--- src/rtl/cnn_layer_sequencer.sv ---
// cnn_layer_sequencer
//   Central controller for the CNN inference datapath. Walks the convolution raster scan,
//   then hands off to pooling, flattening and fully connected stages via start/done
//   handshakes, and pulses o_out_valid at the end. External weight writes are granted only
//   while no inference is in flight.
//
// Ports:
//   i_clk, i_rst            clock, synchronous active-high reset
//   i_start                 inference request (sampled each cycle)
//   i_wr_req / o_wr_grant   external weight-write request / grant
//   o_tile_row, o_tile_col  current convolution tile; o_tile_valid = write outfmap now
//   o_pool_start/i_pool_done, o_flat_start/i_flat_done, o_fc_start/i_fc_done  stage handshakes
//   o_out_valid             one-cycle result-valid pulse
//   o_busy                  inference in flight (CONV through OUT)
//   o_error                 one-cycle pulse on stage timeout
module cnn_layer_sequencer #(
    parameter int CONV_WIDTH  = 10,
    parameter int CONV_HEIGHT = 10,
    parameter int TIMEOUT     = 16,
    parameter int ROW_W       = $clog2(CONV_HEIGHT),
    parameter int COL_W       = $clog2(CONV_WIDTH),
    parameter int TO_W        = $clog2(TIMEOUT + 1)
) (
    input  logic             i_clk,
    input  logic             i_rst,
    input  logic             i_start,
    input  logic             i_wr_req,
    output logic             o_wr_grant,
    output logic [ROW_W-1:0] o_tile_row,
    output logic [COL_W-1:0] o_tile_col,
    output logic             o_tile_valid,
    output logic             o_pool_start,
    input  logic             i_pool_done,
    output logic             o_flat_start,
    input  logic             i_flat_done,
    output logic             o_fc_start,
    input  logic             i_fc_done,
    output logic             o_out_valid,
    output logic             o_busy,
    output logic             o_error
);

    typedef enum logic [2:0] {
        StIdle,
        StLoad,
        StConv,
        StPool,
        StFlat,
        StFc,
        StOut
    } state_e;

    state_e           r_state;
    logic             r_pending;
    logic [ROW_W-1:0] r_row;
    logic [COL_W-1:0] r_col;
    logic [TO_W-1:0]  r_cnt;
    logic             r_error;

    state_e           w_state_d;
    logic             w_pending_d;
    logic [ROW_W-1:0] w_row_d;
    logic [COL_W-1:0] w_col_d;
    logic [TO_W-1:0]  w_cnt_d;
    logic             w_error_d;

    logic             w_last_col;
    logic             w_last_row;
    logic             w_stage_done;
    state_e           w_stage_next;

    assign w_last_col = (r_col == COL_W'(CONV_WIDTH - 1));
    assign w_last_row = (r_row == ROW_W'(CONV_HEIGHT - 1));

    // Done input and successor for whichever handshake stage is active.
    always_comb begin
        w_stage_done = 1'b0;
        w_stage_next = StIdle;
        case (r_state)
            StPool: begin
                w_stage_done = i_pool_done;
                w_stage_next = StFlat;
            end
            StFlat: begin
                w_stage_done = i_flat_done;
                w_stage_next = StFc;
            end
            StFc: begin
                w_stage_done = i_fc_done;
                w_stage_next = StOut;
            end
            default: begin
                w_stage_done = 1'b0;
                w_stage_next = StIdle;
            end
        endcase
    end

    always_comb begin
        w_state_d   = r_state;
        w_pending_d = r_pending;
        w_row_d     = r_row;
        w_col_d     = r_col;
        w_cnt_d     = r_cnt;
        w_error_d   = 1'b0;

        unique case (r_state)
            StIdle: begin
                // A write request wins; a coincident start is remembered.
                if (i_wr_req) begin
                    w_state_d   = StLoad;
                    w_pending_d = i_start;
                end else if (i_start) begin
                    w_state_d = StConv;
                end
            end

            StLoad: begin
                if (!i_wr_req) begin
                    w_state_d   = (r_pending || i_start) ? StConv : StIdle;
                    w_pending_d = 1'b0;
                end else if (i_start) begin
                    w_pending_d = 1'b1;
                end
            end

            StConv: begin
                if (w_last_col) begin
                    w_col_d = '0;
                    if (w_last_row) begin
                        w_row_d   = '0;
                        w_state_d = StPool;
                        w_cnt_d   = '0;
                    end else begin
                        w_row_d = r_row + 1'b1;
                    end
                end else begin
                    w_col_d = r_col + 1'b1;
                end
            end

            StPool, StFlat, StFc: begin
                // r_cnt == 0 marks the start-pulse cycle, where done is not yet looked at.
                if (r_cnt != '0 && w_stage_done) begin
                    w_state_d = w_stage_next;
                    w_cnt_d   = '0;
                end else if (r_cnt == TO_W'(TIMEOUT - 1)) begin
                    w_state_d = StIdle;
                    w_error_d = 1'b1;
                    w_cnt_d   = '0;
                end else begin
                    w_cnt_d = r_cnt + 1'b1;
                end
            end

            StOut: begin
                w_state_d = StIdle;
            end

            default: begin
                w_state_d = StIdle;
            end
        endcase
    end

    always_ff @(posedge i_clk) begin
        if (i_rst) begin
            r_state   <= StIdle;
            r_pending <= 1'b0;
            r_row     <= '0;
            r_col     <= '0;
            r_cnt     <= '0;
            r_error   <= 1'b0;
        end else begin
            r_state   <= w_state_d;
            r_pending <= w_pending_d;
            r_row     <= w_row_d;
            r_col     <= w_col_d;
            r_cnt     <= w_cnt_d;
            r_error   <= w_error_d;
        end
    end

    assign o_wr_grant   = (r_state == StLoad);
    assign o_tile_valid = (r_state == StConv);
    assign o_tile_row   = r_row;
    assign o_tile_col   = r_col;
    assign o_pool_start = (r_state == StPool) && (r_cnt == '0);
    assign o_flat_start = (r_state == StFlat) && (r_cnt == '0);
    assign o_fc_start   = (r_state == StFc) && (r_cnt == '0);
    assign o_out_valid  = (r_state == StOut);
    assign o_busy       = (r_state == StConv) || (r_state == StPool) || (r_state == StFlat) ||
                          (r_state == StFc) || (r_state == StOut);
    assign o_error      = r_error;

endmodule

--- config.mk ---
export PLATFORM = ihp-sg13g2
export DESIGN_NAME = cnn_layer_sequencer
export DESIGN_NICKNAME = d
export VERILOG_FILES = /design/src/rtl/cnn_layer_sequencer.sv
export SDC_FILE = /design/constraint.sdc
export NUM_CORES = 1
export LEC_CHECK = 0
export BUFFER_PORTS_ARGS = -buffer_cell sg13g2_buf_2
export CORE_MARGIN = 25
export CORE_UTILIZATION = 30
export DETAILED_ROUTE_END_ITERATION = 7
export GPL_ROUTABILITY_DRIVEN = 0
export SLEW_MARGIN = 20
export SYNTH_ARGS = -nofsm -noshare
export SYNTH_HDL_FRONTEND = slang
export SYNTH_SLANG_ARGS = --single-unit
--- constraint.sdc ---
create_clock -name i_clk -period 1.5 [get_ports i_clk]
set_clock_uncertainty 0.1 [all_clocks]
set_input_delay 0 -clock i_clk [delete_from_list [all_inputs] [get_ports i_clk]]
set_output_delay 0 -clock i_clk [all_outputs]
set_load 0.02 [all_outputs]
After elaboration in Yosys (flattened, before gate mapping)
Cells that the tools add are included.
{"block": "totals", "register_bits": 18, "inputBits": 7, "elab_cells": 69}
{"block": "op_classes", "n_addsub": 3, "eq_ne": 16, "muxes": 23, "bitwise": 1, "n_reduce_logical": 20}
{"cell": "$mux W3", "count": 7}
{"cell": "$mux W5", "count": 4}
{"cell": "$pmux W3 S4", "count": 1}
{"cell": "$pmux W5 S2", "count": 1}
{"cell": "$eq A3 B3 Y1 const B", "count": 3}
{"cell": "$ne A3 B3 Y1 const B", "count": 3}
{"cell": "$pmux W3 S3", "count": 1}
{"cell": "$add A4 B1 Y4 const B", "count": 2}
{"cell": "$eq A4 B4 Y1 const B", "count": 2}
{"cell": "$mux W4", "count": 2}
{"cell": "$eq A3 B2 Y1 const B", "count": 2}
{"cell": "$reduce_and A3 Y1", "count": 2}
{"cell": "$reduce_or A3 Y1", "count": 2}
{"cell": "$add A5 B1 Y5 const B", "count": 1}
{"cell": "$eq A5 B4 Y1 const B", "count": 1}
{"cell": "$logic_not A5 Y1", "count": 1}
{"cell": "$logic_or A1 B1 Y1", "count": 5}
{"cell": "$reduce_and A5 Y1", "count": 1}
{"cell": "$reduce_bool A5 Y1", "count": 1}
{"cell": "$logic_and A1 B1 Y1", "count": 4}
{"cell": "$mux W1", "count": 4}
{"cell": "$ne A2 B1 Y1 const B", "count": 2}
{"cell": "$ne A2 B2 Y1 const B", "count": 2}
{"cell": "$reduce_bool A2 Y1", "count": 2}
{"cell": "7 further kinds", "count": 7}

Depth between registers and ports, before layout
Gate-level depths: netlist (run 1).
{"block": "logic_depth", "ltp_word": 5, "ltp_mapped": 6}

Worst setup path before layout (run 1)
OpenSTA, ideal clock, no wires.
{"block": "synth_path", "kind": "reg-to-reg", "start": "reg r_cnt[2]", "end": "reg r_state[0]", "setup_time_ns": 0.122, "arrival_time_ns": 1.007, "path_slack_ns": 0.271, "path_stages_with_launch": 6, "n_path_buf": 0, "period_less_slack_ns": 1.229, "path_cell_list": "dfrbpq_1 > or4_1 > o21ai_1 > a22oi_1 > o21ai_1 > mux2_1"}
{"block": "synth_via", "elab_chain_len": 4}
{"element": "from (decl)", "line_no": "57", "rtl": "logic [TO_W-1:0] r_cnt;"}
{"element": "from (signal assigned)", "line_no": "179", "rtl": "r_cnt <= w_cnt_d;"}
{"element": "$reduce_bool A5 Y1", "line_no": "144", "rtl": "if (r_cnt != '0 && w_stage_done) begin"}
{"element": "$logic_and A1 B1 Y1", "line_no": "144"}
{"element": "$ne A3 B3 Y1 (no source line) or $mux W3 (tied branches)"}
{"element": "$reduce_and A5 Y1 (no source line) or $pmux W3 S4 (tied branches)"}
{"element": "to (signal assigned)", "line_no": "168", "rtl": "r_state <= StIdle;"}
{"element": "to (signal assigned)", "line_no": "175", "rtl": "r_state <= w_state_d;"}
{"element": "to (decl)", "line_no": "53", "rtl": "state_e r_state;"}
Parallel ways exist; a longest one is shown, timed or not.
A chain may end at the register's enable or synchronous reset.

Worst setup path after layout (run 1)
{"block": "layout_path", "start": "reg r_state[1]", "end": "reg r_pending"}
{"block": "layout_via", "elab_chain_len": 3}
{"element": "$eq A3 B1 Y1 or $logic_not A3 Y1 (tied branches)", "line_no": "107", "rtl": "unique case (r_state)"}
{"element": "$ne A3 B3 Y1 (no source line) (tied with other cells)"}
{"element": "$reduce_and A3 Y1 (no source line)"}
{"element": "to (signal assigned)", "line_no": "176", "rtl": "r_pending <= w_pending_d;"}
{"element": "to (decl)", "line_no": "54", "rtl": "logic r_pending;"}
Parallel ways exist; a longest one is shown, timed or not.

==> results.toml, run 1 <==
[logic_synthesis]
syn_inst = 144
syn_avg_cell_area_sq_um = 14.4
synthTopCellsByArea = "dfrbpq_1 43%, a21oi_1 6.1%, nor2_1 4.9%, nand3_1 4.4%, o21ai_1 4.0%"
yosys_register_bits = 18
synth_top_area_cell = "dfrbpq_1"
ys.flop_type = "dfrbpq_1"
synth_comb_area_leader = "simple AND/OR/NAND/NOR gates"
synth_top_area_share_pct = 42.7
yosysUniqueCellTypes = 27
synthXorXnorAreaFrac_pct = 2.81
muxShareOfSynthArea_pct = 2.63
yosysSeqAreaShare_pct = 42.7
synth_most_common_cell = "dfrbpq_1"
synth-compound-area-share_pct = 15.9
synth-simple-area-share_pct = 31.3
yosys_warnings = 1
synth_area_sq_mm = 0.00207
ys_top_cells_by_count = "18 x dfrbpq_1, 14 x a21oi_1, 14 x nor2_1, 10 x nand2_1, 10 x nand3_1"

[sta]
period_share_pct = 89.2
finalWorstSetupSlack_ps = 161
slew_violations = 0
worst_pin_slew_ps = 194
setup_tns_ps = 0
grt_setup_unrepaired = "no"
slew_headroom_pct = 92.2
finalSetupViolCount = 0
min_period_ps = 1340
drv_fanout = 0
finalHoldViolCount = 0
fmax_ghz = 0.747

[detailed_routing]
wl_metal2_um = 2480
routed_via_density = 5.59
wl_metal3_um = 1550
drt_drc_violations_left = 0
firstDrtPassIters = 4
final_antenna_net_count = 0
num_vias = 1084
drt_iter0_drc = 28
routedWlPerCell_um = 21.5
drt_wl_total_um = 4160
wl_metal4_um = 135

[die]
dieArea_sq_mm = 0.0177
die_h_um = 133
start_util_pct = 31.5
rows = 21
taps = 0
ios = 23
coreArea_sq_mm = 0.00655
die_w_um = 133

[clocking]
cts_buffers = 5
root_buffer = "buf_4"
htreeDepth = 2
cts.sinks = 18
cts_tree = "done"
clk_latency_ps = 190
clockBufferDepth = 2
clk_pin_slew_ps = 40
cts_setup_buffers = 0

[worst_hold_path]
hp-class = "primary input to flip-flop"

[run]
cap_violations = 0

[layout]
fin_nets = 201
n_fill_cell = 431
seq_area_sq_um = 882
drive_above_1_share_pct = 15.5
diodes = 0
area_delta_synth_final_pct = 21.7
multi_input_area_sq_mm = 0.00109

[place]
dp_slack_ps = 281
io_buffers = 22
dp_hpwl_um = 3190

[critical_path]
path_cells = "buf_1 -> nor2_2 -> a22oi_1 -> inv_1 -> a22oi_1 -> nor2_1 -> dlygate4sd3_1"
path_class = "flip-flop to flip-flop"
worstSetupEndpointType = "flip-flop"
cp.required_ps = 1470
start_kind = "flip-flop"
crit_top_cell = "a22oi_1"
slowest_delay_ps = 380
cp_data_arrival_time_ps = 1310
cpMaxStageDelayCell = "dlygate4sd3_1"
cp_max_fo = 6

[global_routing]
first_global_vias = 1131
grt_pass1_wl_um = 6690
grt_max_degree = 9
grt_antenna_before_repair = 0
grt-ovfl-total = 0
grt_usage_pct = 3.39

[power_and_ir_drop]
p_leak_nw = 259
powerDensity_mw_per_mm2 = 547
totalPowerFinal_w = 0.00138
ir_drop_uv = 2510

[status]
outcome = "completed"
## layout by cell type, fill, tap and decap left out, types with 7 or more instances in the layout
cell,count
buf_2,22
tiehi,18
nor2_1,13
nand2b_1,7
nand2_1,10
nand3_1,10
inv_1,9
a21oi_1,14
o21ai_1,9
dfrbpq_1,18
buf_1,8
## worst paths after layout
kind	start	endpoint	slack [ps]	cells after the start
worst max-delay path	r_state[1]$_SDFFE_PP0P_	r_pending$_SDFFE_PP0P_	160	7
worst min-delay path	i_fc_done	r_state[1]$_SDFFE_PP0P_	30	4
worst max register to register	r_state[1]$_SDFFE_PP0P_	r_pending$_SDFFE_PP0P_	160	7
worst min register to register	r_cnt[4]$_SDFFE_PP0P_	o_error$_SDFF_PP0_	210	1
## kinds of logic after synthesis
group	after synthesis
other	1
multiplexers	3
AND/OR/NAND/NOR	72
buffers and inverters	13
AO/OA/AOI/OAI	33
flip-flops	18
XOR/XNOR	4
## report_power, final
part / switching, W / total [W] / internal (W)
clock network: 0.000114 / 0.000240 / 0.000126
registers: 0.0000452 / 0.000761 / 0.000716
logic: 0.000211 / 0.000376 / 0.000165
total: 0.000369 / 0.00138 / 0.00101
## sequential cells by signal, summed over array words and instances (netlist names)
register	cells
o_error	1
o_tile_col	4
o_tile_row	4
r_cnt	5
r_pending	1
r_state	3
## per-stage QoR
stage               hold WS, ps  utilization, %  cell area [sq um]  cells
floorplan                  28.4               -               2190    161
global placement           72.3            36.5               2400    185
detailed placement         77.1            36.5               2400    185
CTS                        31.6            38.3               2510    194
global route               34.6            38.4               2510    194
finish                     34.7            38.4               2510    194
## layer usage
layer / vias up / part of all wire (%) / GRT usage [%]
Metal5: - / 0 / 0
Metal3: 21 / 37 / 4.76
Metal4: 0 / 3.2 / 0.235
Metal1: 593 / - / -
Metal2: 470 / 60 / 9.11
## final cells by class
cell class	count	share of cell area, %
sequential	18	35.1
tie	18	5.19
clock buffer	5	2.89
multi-input combinational	112	43.4
timing repair buffer	32	11.5
clock inverter	2	0.433
inverter	7	1.52
## worst max-delay path, delay by kind of cell (launching register included)
kind                   cells  cell delay (ps)
and+or+nand+nor            2              150
DFF                        1              220
buffers and inverters      3              590
AOI/OAI and AO/OA          2              160
## timing repair
| action | CTS | global route |
|---|---|---|
| endpoints found under the setup margin | 0 | 1 |
| hold endpoints to repair | 3 | 0 |
| hold buffers | 2 | 0 |
| gates resized for setup | 0 | 1 |
(Power assumes the default switching activity.)
==> run 2, diff against run 1 <==
Settings changed: PLACE_DENSITY from default to 0.52.
==> run 2 against run 1 <==
  * Cell area increased by 0.14%
  * Global-route usage increased by 0.057 points
  * Sequential share of layout area decreased by 0.051 points
  * Combinational power decreased by 2%
  * Setup slack improved by 92 ps
  * Critical endpoint is now r_state[1]$_SDFFE_PP0P_
  * Sequential cell count unchanged
  * Count of clock-buffer cells in the layout unchanged
  * Final cell count increased by 0.52%
  * Maximum frequency increased by 7.4%
  * Via count increased by 2.7%
  * Register-to-register slack improved by 90 ps
  * Critical path depth decreased by 2
==> results.toml, run 2 (synthesis gave the netlist of run 1 again) <==
[layout]
multi_input_area_sq_mm = 0.00109
diodes = 0
final_common_cell = "buf_2"
drive_above_1_share_pct = 14.9
final_cell_mix = "22 x buf_2, 18 x dfrbpq_1, 18 x tiehi, 14 x nor2_1, 14 x a21oi_1"
largest_register = "r_cnt"
n_fill_cell = 422
final-instance-count-excl-fill = 195
fin_nets = 202
seq_area_sq_um = 882
area_delta_synth_final_pct = 21.9
largest_register_ffs = 5

[die]
taps = 0
die_h_um = 133
die_w_um = 133
rows = 21
start_util_pct = 31.5
coreArea_sq_mm = 0.00655
ios = 23
dieArea_sq_mm = 0.0177

[place]
io_buffers = 22
placedCellCount = 186
dp_hpwl_um = 3280

[global_routing]
grt_antenna_before_repair = 0
grt_usage_pct = 3.45
grt-ovfl-total = 0
grt_max_degree = 9
grt_pass1_wl_um = 6640
first_global_vias = 1123

[detailed_routing]
routed_via_density = 5.71
final_antenna_net_count = 0
drt_iter0_drc = 96
wl_metal4_um = 184
num_vias = 1113
drt_drc_violations_left = 0
firstDrtPassIters = 4
drt_wl_total_um = 4210
wl_metal2_um = 2300
wl_metal3_um = 1710
routedWlPerCell_um = 21.6

[power_and_ir_drop]
ir_drop_uv = 2830
powerDensity_mw_per_mm2 = 547
p_leak_nw = 262

[clocking]
cts_resized = 0
cts_buffers = 5
clk_latency_ps = 190
root_buffer = "buf_4"
clockBufferDepth = 2
cts.sinks = 18
cts_tree = "done"
htreeDepth = 2
clk_pin_slew_ps = 40
cts_setup_buffers = 0

[sta]
slew_violations = 0
drv_fanout = 0
finalHoldViolCount = 0
worst_pin_slew_ps = 216
setup_tns_ps = 0
fmax_ghz = 0.802
finalSetupViolCount = 0
grt_setup_unrepaired = "no"
slew_headroom_pct = 91.4
period_share_pct = 83.1
min_period_ps = 1250

[critical_path]
path_class = "flip-flop to flip-flop"
cp_max_fo = 5
start_kind = "flip-flop"
cp_data_arrival_time_ps = 1220
worstSetupEndpointType = "flip-flop"
cp.required_ps = 1470

[worst_hold_path]
hp-class = "primary input to flip-flop"

[run]
cap_violations = 0

[status]
outcome = "completed"
## run 2: worst paths after layout
check	from	to	slack (ps)	cells after the start
worst max-delay path	o_tile_col[3]$_SDFFE_PP0P_	r_state[1]$_SDFFE_PP0P_	250	5
worst max register to register	o_tile_col[3]$_SDFFE_PP0P_	r_state[1]$_SDFFE_PP0P_	250	5
worst min register to register	r_cnt[4]$_SDFFE_PP0P_	o_error$_SDFF_PP0_	220	1
worst min-delay path	i_fc_done	r_state[1]$_SDFFE_PP0P_	30	4
## run 2: cell type report
| class | count | area share, % |
|---|---|---|
| multi-input cells | 112 | 43.2 |
| flip-flops and latches | 18 | 35.0 |
| repair buffers | 33 | 11.8 |
| tie cells | 18 | 5.19 |
| clock buffers | 5 | 2.88 |
| inverters | 7 | 1.51 |
| clock inverters | 2 | 0.432 |
## run 2: power by group
group          total [W]  internal, W  switching (W)
logic           0.000368     0.000165       0.000204
registers       0.000768     0.000716      0.0000525
clock network   0.000240     0.000126       0.000114
## run 2: routing by layer
layer | part of all wire [%] | up-vias | global-route usage (%)
Metal3 | 40 | 34 | 4.92
Metal2 | 55 | 480 | 9.27
Metal1 | - | 595 | -
Metal4 | 4.4 | 4 | 0.131
Metal5 | 0.45 | - | 0
## run 2: through the flow
step / hold slack (ps) / instance area [sq um] / util [%] / power, W / setup slack, ps
2_1_floorplan: 28.4 / 2190 / - / 0.00103 / 271
3_3_place_gp: 84.3 / 2400 / 36.7 / 0.00114 / 292
3_5_place_dp: 83.3 / 2400 / 36.7 / 0.00114 / 271
4_1_cts: 18.6 / 2520 / 38.4 / 0.00139 / 252
5_1_grt: 22.6 / 2520 / 38.4 / 0.00146 / 155
6_report: 30.2 / 2520 / 38.4 / 0.00138 / 254
## run 2: worst max-delay path, stage by stage (launching register included)
cell,delay [ps]
dfrbpq_1,200
nor2b_1,210
nand4_1,210
a22oi_1,150
o21ai_1,110
mux2_1,150
## run 2: what timing repair did
action / in CTS / in global routing
endpoints found under the hold margin: 5 / 0
hold buffers: 2 / 0
setup endpoints to repair: 0 / 0
